[src/rtl/adc_trigger_sequencer.sv]
// Conversion scheduler for the SPI ADC reader: emits periodic one-cycle trigger
// pulses and watches the reader's AXI-Stream handshake for accepted samples and overruns.
module adc_trigger_sequencer #(
  parameter int CNT_WIDTH  = 32,
  parameter int MIN_PERIOD = 16,
  parameter int OVR_WIDTH  = 16
) (
  input  logic                 aclk,
  input  logic                 aresetn,
  input  logic                 start,
  input  logic                 stop,
  input  logic [CNT_WIDTH-1:0] cfg_period,
  input  logic [CNT_WIDTH-1:0] cfg_count,
  input  logic                 adc_tvalid,
  input  logic                 adc_tready,
  output logic                 trigger,
  output logic                 busy,
  output logic                 done,
  output logic                 overrun,
  output logic [OVR_WIDTH-1:0] overrun_cnt,
  output logic [CNT_WIDTH-1:0] sample_cnt
);

  typedef enum logic [1:0] {S_IDLE, S_RUN, S_DRAIN} state_t;

  localparam logic [CNT_WIDTH-1:0] MIN_P = CNT_WIDTH'(MIN_PERIOD);

  state_t               state_q, state_n;
  logic [CNT_WIDTH-1:0] period_q, count_q;
  logic [CNT_WIDTH-1:0] phase_q, phase_n;
  logic [CNT_WIDTH-1:0] issued_q, issued_n;
  logic                 pending_q;
  logic                 trigger_n, done_n, start_run;
  logic                 accept, fire, last_fire;

  assign accept    = adc_tvalid & adc_tready;
  // trigger is registered from the phase==0 decode, so it doubles as the fire strobe
  assign fire      = (state_q == S_RUN) & trigger;
  assign last_fire = fire & (count_q != '0) & ((issued_q + 1'b1) == count_q);
  assign busy      = (state_q != S_IDLE);

  always_comb begin
    state_n   = state_q;
    phase_n   = phase_q;
    issued_n  = issued_q;
    done_n    = 1'b0;
    start_run = 1'b0;
    case (state_q)
      S_IDLE: begin
        if (start && !stop) begin
          state_n   = S_RUN;
          phase_n   = '0;
          issued_n  = '0;
          start_run = 1'b1;
        end
      end
      S_RUN: begin
        phase_n = (phase_q >= period_q - 1'b1) ? '0 : phase_q + 1'b1;
        if (fire) issued_n = issued_q + 1'b1;
        if (stop || last_fire) state_n = S_DRAIN;
      end
      S_DRAIN: begin
        // stop abandons an outstanding sample and skips the completion pulse
        if (stop) begin
          state_n = S_IDLE;
        end else if (!pending_q || accept) begin
          state_n = S_IDLE;
          done_n  = 1'b1;
        end
      end
      default: state_n = S_IDLE;
    endcase
    trigger_n = (state_n == S_RUN) && (phase_n == '0);
  end

  always_ff @(posedge aclk) begin
    if (!aresetn) begin
      state_q     <= S_IDLE;
      period_q    <= '0;
      count_q     <= '0;
      phase_q     <= '0;
      issued_q    <= '0;
      pending_q   <= 1'b0;
      trigger     <= 1'b0;
      done        <= 1'b0;
      overrun     <= 1'b0;
      overrun_cnt <= '0;
      sample_cnt  <= '0;
    end else begin
      state_q  <= state_n;
      phase_q  <= phase_n;
      issued_q <= issued_n;
      trigger  <= trigger_n;
      done     <= done_n;
      if (start_run) begin
        period_q    <= (cfg_period < MIN_P) ? MIN_P : cfg_period;
        count_q     <= cfg_count;
        sample_cnt  <= '0;
        overrun     <= 1'b0;
        overrun_cnt <= '0;
        pending_q   <= 1'b0;
      end else begin
        if (accept) sample_cnt <= sample_cnt + 1'b1;
        if (fire) begin
          pending_q <= 1'b1;
          // a same-cycle accept retires the previous sample, so it is not an overrun
          if (pending_q && !accept) begin
            overrun <= 1'b1;
            if (overrun_cnt != '1) overrun_cnt <= overrun_cnt + 1'b1;
          end
        end else if (accept) begin
          pending_q <= 1'b0;
        end
      end
    end
  end

endmodule

[config.mk]
export PLATFORM = asap7
export DESIGN_NAME = adc_trigger_sequencer
export DESIGN_NICKNAME = d
export VERILOG_FILES = /design/src/rtl/adc_trigger_sequencer.sv
export SDC_FILE = /design/constraint.sdc
export NUM_CORES = 1
export LEC_CHECK = 0
export BUFFER_PORTS_ARGS = -buffer_cell BUFx2_ASAP7_75t_R
export CAP_MARGIN = 0
export CORE_ASPECT_RATIO = 2
export CORE_MARGIN = 1.5
export CORE_UTILIZATION = 35
export CORNER = BC
export CTS_BUF_LIST = BUFx4_ASAP7_75t_R BUFx8_ASAP7_75t_R
export CTS_CLUSTER_SIZE = 40
export DETAILED_ROUTE_END_ITERATION = 8
export PLACE_DENSITY = 0.65
export SLEW_MARGIN = 20
export SYNTH_ARGS = -nofsm -noshare
export SYNTH_HDL_FRONTEND = slang
export SYNTH_SLANG_ARGS = --single-unit
[constraint.sdc]
# times in ps, capacitances in fF
create_clock -name aclk -period 336 [get_ports aclk]
set_input_delay 0 -clock aclk [delete_from_list [all_inputs] [get_ports aclk]]
set_output_delay 0 -clock aclk [all_outputs]
set_load 10 [all_outputs]
=== After elaboration in Yosys (flattened, before gate mapping) ===
Index checks and enable logic that the tools add are counted.

* Input port bits: 70
* Output and inout port bits: 52
* Word-level logic and storage cells: 67
* Bits in registers: 182

* Bitwise logic cells: 6
* Muxes and demuxes: 17
* Reduce and logical (&&, ||, !) cells: 19
* Order comparisons: 2
* Add/subtract/negate cells: 5
* Equal/unequal tests: 7

{| class="wikitable"
|+ Operators with widths
! operator !! number
|-
| $mux W32 || 5
|-
| $pmux W32 S2 || 2
|-
| $add A32 B1 Y32 const B || 3
|-
| $eq A32 B32 Y1 || 1
|-
| $ge A32 B32 Y1 || 1
|-
| $logic_not A32 Y1 || 1
|-
| $lt A32 B5 Y1 const B || 1
|-
| $reduce_bool A32 Y1 || 1
|-
| $sub A32 B1 Y32 const B || 1
|-
| $add A16 B1 Y16 const B || 1
|-
| $ne A16 B16 Y1 const B || 1
|-
| $mux W2 || 4
|-
| $pmux W2 S3 || 1
|-
| $reduce_and A3 Y1 || 2
|-
| $reduce_bool A2 Y1 || 3
|-
| $mux W1 || 5
|-
| $and A1 B1 Y1 || 4
|-
| $eq A2 B1 Y1 const B || 2
|-
| $ne A2 B2 Y1 const B || 2
|-
| $logic_and A1 B1 Y1 || 3
|-
| $logic_not A1 Y1 || 3
|-
| $reduce_or A3 Y1 || 1
|-
| $eq A2 B2 Y1 const B || 1
|-
| $logic_not A2 Y1 || 1
|-
| 4 further kinds || 6
|}

=== Depth between registers and ports, before layout ===
Gate-level depths: netlist (run 1).

* Depth after elaboration: 9
* Mapped depth: 16
* Gate-level depth less buffers: 11

=== Least setup slack after synthesis (run 1) ===
OpenSTA, ideal clock, no wires.

* Kind: reg2reg
* Start point: reg period_q[4]
* End point: reg phase_q[22]
* Path slack: -23.8 ps
* Data required time: 325.9 ps
* Stages on the path, launching flop included: 14
* Path buffers: 3
* Library setup time: 10.1 ps
* Data arrival time: 349.7 ps
* Clock period less this slack: 359.8 ps
* Path through: DFFHQNx1 -> AND5x2 -> AND4x1 -> BUFx3 -> XNOR2x2 -> XNOR2x2 -> OR5x1 -> OA211x2 -> AO21x1 -> OA211x2 -> BUFx4f -> BUFx3 -> AO21x1 -> OA211x2

* Longest elaborated chain between the ends: 4

{| class="wikitable"
|+ Ends and longest elaborated chain
! what !! line !! source
|-
| start, declared || 29 || <nowiki>logic [CNT_WIDTH-1:0] period_q, count_q;</nowiki>
|-
| start signal, assigned || 96 || <nowiki>period_q <= (cfg_period < MIN_P) ? MIN_P : cfg_period;</nowiki>
|-
| $sub A32 B1 Y32 || 58 || <nowiki>phase_n = (phase_q >= period_q - 1'b1) ? '0 : phase_q + 1'b1;</nowiki>
|-
| $ge A32 B32 Y1 || 58 ||
|-
| $mux W32 || 58 ||
|-
| $pmux W32 S2 || 48 || <nowiki>case (state_q)</nowiki>
|-
| end signal, assigned || 91 || <nowiki>phase_q <= phase_n;</nowiki>
|-
| end, declared || 30 || <nowiki>logic [CNT_WIDTH-1:0] phase_q, phase_n;</nowiki>
|}

No other way between the ends.
A chain may end at the register's enable or synchronous reset.

=== Worst setup path in the final report (run 1) ===
* Start point: reg period_q[3]
* End point: reg phase_q[14]

Same word-level chain as after synthesis.

==> results.sh, run 1 <==
export IMPL_max_slew_margin=0.518
export IMPL_vias_per_cell=6.97
export IMPL_initial_utilization=0.355
export IMPL_yosysTopAreaCell="DFFHQNx1"
export IMPL_synth_common_cells="DFFHQNx1, INVx1, NAND2x1, AND3x1, OR3x1"
export IMPL_syn_to_final_growth_pct=28.9
export IMPL_synthFlopType="DFFHQNx1"
export IMPL_violations="setup timing"
export IMPL_core_um2=462
export IMPL_hold_start="cfg_count[28]"
export IMPL_critPathLaunchType="flop"
export IMPL_fillers=2411
export IMPL_fp_dieH_um=33.6
export IMPL_synth_top_area_share=0.324
export IMPL_cts_buffers=17
export IMPL_grt_pass1_wl_um=6770
export IMPL_yosysSeqAreaShare=0.324
export IMPL_p_leak_uw=0.147
export IMPL_synth_nets=1410
export IMPL_hold_viol=0
export IMPL_cts_buffer_depth=2
export IMPL_regArea_um2=53.1
export IMPL_syn_avg_cell_area_um2=0.122
export IMPL_routed_wl_um=4360
export IMPL_drive_above_1_share=0.488
export IMPL_finalCritPeriodShare=1.05
export IMPL_min_path_cells=5
export IMPL_r2r_start="period_q[3]"
export IMPL_rsz0062_at_grt="yes"
export IMPL_grt_max_degree=51
export IMPL_setup_tns_ps=-242
export IMPL_slew_viol_final=0
export IMPL_skew_ps=5.80
export IMPL_pin_count=122
export IMPL_cts_tree="done"
export IMPL_clk_latency_ps=54
export IMPL_ant_nets=0
export IMPL_mappedNetlistArea_um2=164
export IMPL_first_pass_iters=4
export IMPL_synth_distinct_cells=42
export IMPL_route_m3_wl_um=2500
export IMPL_grt_pass1_vias=13600
export IMPL_yosysWarnings=1
export IMPL_critPathKind="flop to flop"
export IMPL_gr_usage_all_layers=0.0847
export IMPL_row_count=112
export IMPL_routedLengthm2_um=1390
export IMPL_die_width_um=18.3
export IMPL_cts_root_buf="BUFx8"
export IMPL_required_ps=386
export IMPL_r2r_slack_ps=-16
export IMPL_hp_class="primary input to flop"
export IMPL_fmax_mhz=2840
export IMPL_min_to="count_q[28]"
export IMPL_status="complete, but fails checks"
export IMPL_vias=14100
export IMPL_drcViolationCount=0
export IMPL_m4_length_um=280
export IMPL_fin_nets=1855
export IMPL_synth_area_leaders="DFFHQNx1, NAND2x1, XNOR2x2, OA211x2, AND3x1"
export IMPL_peakVddDrop_v=0.00413
export IMPL_io_buffers=121
export IMPL_dp_hpwl_um=3280
export IMPL_yosysMostFrequentCell="DFFHQNx1"
export IMPL_globalplace_congestion=0.577
export IMPL_final_util=0.457
export IMPL_rr_endpoint="phase_q[14]"
export IMPL_drt_iter0_drc=295
export IMPL_setup_slack_ps=-16.1
export IMPL_ys_ff_latch=182
export IMPL_multiInputGateArea_um2=99.2
export IMPL_setup_viol=28
export IMPL_synth_cells=1340
export IMPL_clk_pin_slew_ps=18
export IMPL_worstPathArrival_ps=402
export IMPL_die_area_um2=615
export IMPL_diodes=0
export IMPL_tightest_slew_ps=154
export IMPL_cts_sinks=182
export IMPL_wl_per_cell_um=2.15
export IMPL_htreeDepth=4
export IMPL_synthArstFlopShare=0
export IMPL_fin_crit_ps=352
export IMPL_reg2reg_depth=13
export IMPL_cp_max_fo=23
export IMPL_cap_violations=0
export IMPL_critPathCaptureType="flop"
export IMPL_powerDensity_nw_per_um2=9690
export IMPL_grt_overflow=0
[power breakdown]
group,internal [uW],total [uW],leakage (uW),switching [uW]
clock,281,678,0.00436,397
combinational,274,501,0.113,227
sequential,844,868,0.0299,24.0
[metrics by stage]
stage	cell area, um2	total power [uW]	std cells	worst slack (ps)	hold slack [ps]
floorplan	164	1220	1340	-14.5	2.63
global placement	186	1320	1746	-14.4	16.1
detailed placement	186	1320	1746	-16.4	16.0
CTS	211	2050	2023	-11.1	0.194
global route	211	2100	2022	-19.3	0.672
finish	211	2050	2022	-16.1	3.98
[state kept, by name (all words and copies together), names as in the netlist]
register and flops:
phase_q 32, sample_cnt 32, state_q 2, count_q 32, trigger 1, pending_q 1, overrun 1, issued_q 32
overrun_cnt 16, done 1, period_q 32
[critical path: stages, from the launching register on]
cell and delay (ps):
DFFHQNx1 42, AND5x2 37, AND4x2 35, BUFx3 17, AND3x4 21, OAI21x1 7, AO32x1 26, OR4x1 31
AO21x1 19, OA211x2 35, BUFx6f 22, OA21x2 17, OA21x2 16, OA21x2 16
[area by class of cell]
type,instances,area share
Sequential cell,182,0.251
Clock inverter,15,0.0175
Timing Repair Buffer,505,0.188
Inverter,140,0.0290
Clock buffer,17,0.0141
Tap cell,224,0.0309
Multi-Input combinational cell,939,0.470
[metal layers]
| metal | up-vias | GRT usage |
|---|---|---|
| M1 | 5589 | - |
| M7 | - | 0 |
| M4 | 127 | 0.0175 |
| M6 | 2 | 0 |
| M2 | 7733 | 0.150 |
| M3 | 635 | 0.206 |
| M5 | 2 | 0.0315 |
[how the worst max path moves through the flow]
stage,startpoint,endpoint,slack (ps),depth (start not counted)
after floorplan,period_q[1],phase_q[8],-15,14
after global placement,period_q[3],phase_q[24],-14,14
after detailed placement,period_q[3],phase_q[24],-16,14
after CTS,period_q[3],phase_q[15],-11,13
after global routing,period_q[2],phase_q[14],-19,12
final,period_q[3],phase_q[14],-16,13
[cell usage in the layout (no fill, tap or decap), types with 22 or more instances in the layout]
cell	netlist	layout
XNOR2x2	66	66
OR4x1	42	41
AND3x1	92	90
AO21x1	74	74
NOR2x1	34	34
OR3x1	81	80
AND4x1	35	32
AOI21x1	25	25
BUFx2	63	362
OAI21x1	22	22
BUFx3	10	129
OA211x2	75	75
OR2x2	34	34
DFFHQNx1	182	181
INVx1	140	140
AND2x2	67	67
OA21x2	56	56
NAND2x1	125	124
[cells by family after synthesis]
logic type	count (synthesis)	synth area share
xor+xnor	78	0.0764
flops	182	0.324
buf+inv	219	0.0757
fa+ha+maj	5	0.00400
simple gates	553	0.314
compound gates	303	0.207
[what timing repair did]
action / 4_1_cts / 5_1_grt
pin swaps: 2 / 5
gates resized for setup: 11 / 5
cloned: 2 / 0
hold buffers: 240 / 0
endpoints found under the hold margin: 77 / 0
endpoints found under the setup margin: 23 / 34
setup buffers: 3 / 0
Note: power is estimated with default switching activity, not from simulation.
==> inputs of run 2 (changes only) <==
--- a/config.mk
+++ b/config.mk
@@ -15,6 +15,7 @@
 export CTS_CLUSTER_SIZE = 40
 export DETAILED_ROUTE_END_ITERATION = 8
 export PLACE_DENSITY = 0.65
+export SKIP_CTS_REPAIR_TIMING = 1
 export SLEW_MARGIN = 20
 export SYNTH_ARGS = -nofsm -noshare
 export SYNTH_HDL_FRONTEND = slang
==> run 2 against run 1 <==
Effect of this change: the flow still finishes with violations (setup timing); die area unchanged; global-route usage down 0.47 points; critical path type unchanged; fmax down 0.78%; largest power group unchanged; core utilization down 0.22 points; final cell count down 0.54%; sequential power about the same; register-to-register slack worse by 3 ps.
==> results.sh, run 2 (same netlist as run 1, synthesis figures left out) <==
export IMPL_hold_ws_ps=0.261
export IMPL_routed_wl_um=4360
export IMPL_grt_max_degree=51
export IMPL_regArea_um2=53.1
export IMPL_cp_max_fo=14
export IMPL_clk_latency_ps=54
export IMPL_p_seq_frac=0.425
export IMPL_cts_buffers=17
export IMPL_slew_viol_final=0
export IMPL_multiInputGateArea_um2=98.9
export IMPL_hp_class="primary input to flop"
export IMPL_drt_iter0_drc=289
export IMPL_final_cells=2011
export IMPL_gr_usage_all_layers=0.0800
export IMPL_fp_dieH_um=33.6
export IMPL_switching_share=0.316
export IMPL_grt_overflow=0
export IMPL_ant_nets=0
export IMPL_place_area_um2=186
export IMPL_clk_pin_slew_ps=19
export IMPL_setup_viol=32
export IMPL_cap_violations=0
export IMPL_die_area_um2=615
export IMPL_drcViolationCount=0
export IMPL_vias=14000
export IMPL_fin_crit_ps=355
export IMPL_layout_commonest_cell="BUFx2"
export IMPL_initial_utilization=0.355
export IMPL_pin_count=122
export IMPL_skew_ps=5.70
export IMPL_critPathCaptureType="flop"
export IMPL_powerDensity_nw_per_um2=9730
export IMPL_grt_pass1_wl_um=6320
export IMPL_hold_viol=0
export IMPL_post_place_ws_ps=-16.4
export IMPL_final_util=0.455
export IMPL_tightest_slew_ps=145
export IMPL_critPathLaunchType="flop"
export IMPL_switching_power_uw=647
export IMPL_first_pass_iters=4
export IMPL_peakVddDrop_v=0.00414
export IMPL_status="complete, but fails checks"
export IMPL_required_ps=386
export IMPL_worstPathArrival_ps=405
export IMPL_vias_per_cell=6.97
export IMPL_dp_cells=1746
export IMPL_cts_sinks=182
export IMPL_io_buffers=121
export IMPL_core_um2=462
export IMPL_htreeDepth=4
export IMPL_p_leak_uw=0.146
export IMPL_diodes=0
export IMPL_max_slew_margin=0.545
export IMPL_globalplace_congestion=0.577
export IMPL_p_comb_frac=0.244
export IMPL_wl_per_cell_um=2.17
export IMPL_critPathKind="flop to flop"
export IMPL_fmax_mhz=2820
export IMPL_cts_root_buf="BUFx8"
export IMPL_drive_above_1_share=0.483
export IMPL_layout_common_cells="BUFx2, DFFHQNx1, INVx1"
export IMPL_fillers=2410
export IMPL_rsz0062_at_grt="yes"
export IMPL_grt_pass1_vias=12300
export IMPL_fin_nets=1844
export IMPL_dp_hpwl_um=3280
export IMPL_row_count=112
export IMPL_finalCritPeriodShare=1.06
export IMPL_p_clk_frac=0.331
export IMPL_cts_tree="done"
export IMPL_syn_to_final_growth_pct=28.3
export IMPL_design_area_um2=210
export IMPL_cts_buffer_depth=2
export IMPL_p_int_uw=1400
export IMPL_violations="setup timing"
export IMPL_die_width_um=18.3
export IMPL_setup_slack_ps=-18.9
## run 2: area by class of cell
type	instances	share of cell area
Multi-Input combinational cell	939	0.470
Sequential cell	182	0.252
Timing Repair Buffer	494	0.185
Tap cell	224	0.0311
Inverter	140	0.0291
Clock inverter	15	0.0175
Clock buffer	17	0.0141
## run 2: per-layer routing
layer / vias up / track usage / wire [um]
M3: 650 / 0.195 / 2520
M2: 7690 / 0.138 / 1380
M1: 5567 / - / -
M4: 108 / 0.0214 / 286
M7: - / 0 / 0
M6: 0 / 0 / 0
M5: 0 / 0.0294 / 164
## run 2: power groups by stage
| stage | logic [uW] | clock network, uW | registers (uW) |
|---|---|---|---|
| 5_1_grt | 518 | 707 | 869 |
| 3_3_place_gp | 420 | 0 | 898 |
| 4_1_cts | 425 | 683 | 869 |
| 6_report | 500 | 677 | 868 |
| 3_5_place_dp | 423 | 0 | 898 |
| 2_1_floorplan | 327 | 0 | 897 |
## run 2: final timing paths
path / endpoint / startpoint / cells past startpoint / slack [ps]
max: phase_q[27] / period_q[3] / 13 / -19
min reg2reg: overrun / overrun / 1 / 37
min: phase_q[0] / start / 5 / 0.3
max reg2reg: phase_q[27] / period_q[3] / 13 / -19
## run 2: worst max-delay path, stage by stage, from the launching register on
cell,delay [ps]
DFFHQNx1,42
AND5x2,38
AND4x1,27
BUFx6f,17
AOI22x1,9
OR3x1,21
OR4x1,28
OR4x1,31
AO21x1,19
OA211x2,41
BUFx6f,20
AO21x1,15
AO32x1,21
AND2x2,14
## run 2: through the flow
step,TNS [ps],total power (uW)
after floorplan,-315,1220
after global placement,-153,1320
after detailed placement,-218,1320
after CTS,-214,1980
after global routing,-581,2090
final,-451,2050
==> inputs of run 3 (changes only) <==
--- a/config.mk
+++ b/config.mk
@@ -11,7 +11,6 @@
 export CORE_MARGIN = 1.5
 export CORE_UTILIZATION = 35
 export CORNER = BC
-export CTS_BUF_LIST = BUFx4_ASAP7_75t_R BUFx8_ASAP7_75t_R
 export CTS_CLUSTER_SIZE = 40
 export DETAILED_ROUTE_END_ITERATION = 8
 export PLACE_DENSITY = 0.65
==> run 3 against run 2 <==
Effect of this change: the run still ends with setup timing unresolved; sequential cell count did not move; final cell count rose by 2.1%; clock skew rose by 4.8 ps; sequential share of layout area fell by 0.66 points.
==> results.sh, run 3 (same netlist as run 1, synthesis figures left out) <==
export IMPL_status="complete, but fails checks"
export IMPL_violations="setup timing"
export IMPL_dp_hpwl_um=3280
export IMPL_peakVddDrop_v=0.00554
export IMPL_powerDensity_nw_per_um2=11000
export IMPL_row_count=112
export IMPL_critPathLaunchType="flop"
export IMPL_startpoint="period_q[3]"
export IMPL_diodes=0
export IMPL_skew_ps=10.5
export IMPL_crit_path_max_incr_delay_ps=41
export IMPL_cts_root_buf="BUFx8"
export IMPL_tightest_slew_ps=155
export IMPL_core_um2=462
export IMPL_hold_ws_ps=2.33
export IMPL_drive_above_1_share=0.496
export IMPL_grt_pass1_vias=12300
export IMPL_r2r_slack_ps=-23
export IMPL_grt_max_degree=51
export IMPL_rsz0062_at_grt="yes"
export IMPL_cts_buffers=17
export IMPL_path_cells="AND5x2 -> AND4x1 -> BUFx6f -> AOI22x1 -> OR3x1 -> OR4x1 -> OR4x1 -> AO21x1 -> OA211x2 -> BUFx6f -> OA21x2 -> OA21x2 -> OA21x2"
export IMPL_routedLengthm2_um=1390
export IMPL_route_m3_wl_um=2570
export IMPL_ant_nets=0
export IMPL_clk_pin_slew_ps=15
export IMPL_grt_pass1_wl_um=6330
export IMPL_fin_crit_ps=359
export IMPL_p_leak_uw=0.151
export IMPL_critPathKind="flop to flop"
export IMPL_die_width_um=18.3
export IMPL_reg2reg_depth=13
export IMPL_use_m2=0.138
export IMPL_critPathCaptureType="flop"
export IMPL_cts_buffer_depth=2
export IMPL_worstPathArrival_ps=415
export IMPL_gr_usage_all_layers=0.0803
export IMPL_pin_count=122
export IMPL_grt_overflow=0
export IMPL_layout_commonest_cell="BUFx2"
export IMPL_syn_to_final_growth_pct=31.7
export IMPL_wl_per_cell_um=2.15
export IMPL_cap_violations=0
export IMPL_routed_wl_um=4420
export IMPL_fin_nets=1887
export IMPL_fmax_mhz=2790
export IMPL_io_buffers=121
export IMPL_max_slew_margin=0.517
export IMPL_cts_tree="done"
export IMPL_globalplace_congestion=0.577
export IMPL_setup_slack_ps=-23.0
export IMPL_htreeDepth=4
export IMPL_required_ps=392
export IMPL_use_m4=0.0228
export IMPL_crit_top_cell="OA21x2"
export IMPL_layout_common_cells="BUFx2, DFFHQNx1, INVx1"
export IMPL_clk_latency_ps=66
export IMPL_slew_viol_final=0
export IMPL_die_area_um2=615
export IMPL_cp_num_cells=13
export IMPL_post_place_ws_ps=-16.4
export IMPL_crit_end="phase_q[14]"
export IMPL_finalPower_uw=2370
export IMPL_hold_viol=0
export IMPL_cp_slowest_cell="DFFHQNx1"
export IMPL_cp_max_fo=23
export IMPL_initial_utilization=0.355
export IMPL_critPathBufInv=2
export IMPL_setup_tns_ps=-470
export IMPL_vias=14200
export IMPL_hp_class="primary input to flop"
export IMPL_grt_use_m3=0.195
export IMPL_m4_length_um=288
export IMPL_finalCritPeriodShare=1.07
export IMPL_cts_sinks=182
export IMPL_fp_dieH_um=33.6
export IMPL_gr_max_usage_layer="M3"
export IMPL_vias_per_cell=6.91
export IMPL_r2r_start="period_q[3]"
export IMPL_path_delay_family="simple AND/OR/NAND/NOR gates"
export IMPL_rr_endpoint="phase_q[14]"
export IMPL_first_pass_iters=4
export IMPL_drt_iter0_drc=274
export IMPL_drcViolationCount=0
export IMPL_setup_viol=32
[run 3: cell types whose count changed in the layout (fill, tap and decap cells not counted), sizes merged]
cell  before  now
BUF      511  555
INV      147  146
[run 3: layer usage]
layer  part of all wire  vias up
M3                 0.58      672
M1                    -     5653
M4                0.065      107
M7                    0        -
M6                    0        0
M2                 0.32     7764
M5                0.037        0
[run 3: cell type report]
class / count / area, um2
timing repair buffer: 537 / 41.9
clock buffer: 18 / 5.74
inverter: 140 / 6.12
multi-input combinational: 939 / 98.9
fill: 2389 / 246
tap: 224 / 6.53
clock inverter: 14 / 3.60
sequential: 182 / 53.1
[run 3: worst reg2reg max path, delay by kind of cell (launching register included)]
| family | cells | stage delay (ps) |
|---|---|---|
| simple gates | 5 | 145 |
| compound gates | 6 | 125 |
| flops | 1 | 41 |
| buf+inv | 2 | 40 |
[run 3: how the worst min path moves through the flow]
stage                               from           end  cells past startpoint  slack [ps]
after global routing      cfg_period[31]  period_q[31]                      5         0.4
final                      cfg_count[22]   count_q[22]                      6           2
after floorplan            cfg_period[0]   period_q[0]                      1           3
after global placement     cfg_period[1]   period_q[1]                      2          16
after CTS                  cfg_period[2]   period_q[2]                      2         -53
after detailed placement   cfg_period[2]   period_q[2]                      2          16
[run 3: through the flow]
stage          utilization  area, um2  std cells
2_1_floorplan            -        164       1340
3_3_place_gp         0.402        186       1746
3_5_place_dp         0.402        186       1746
4_1_cts              0.422        195       1778
5_1_grt              0.467        216       2054
6_report             0.467        216       2054
[run 3: power breakdown]
part / total [uW] / switching (uW) / internal (uW)
clock network: 987 / 442 / 545
registers: 872 / 24.1 / 848
logic: 508 / 230 / 278
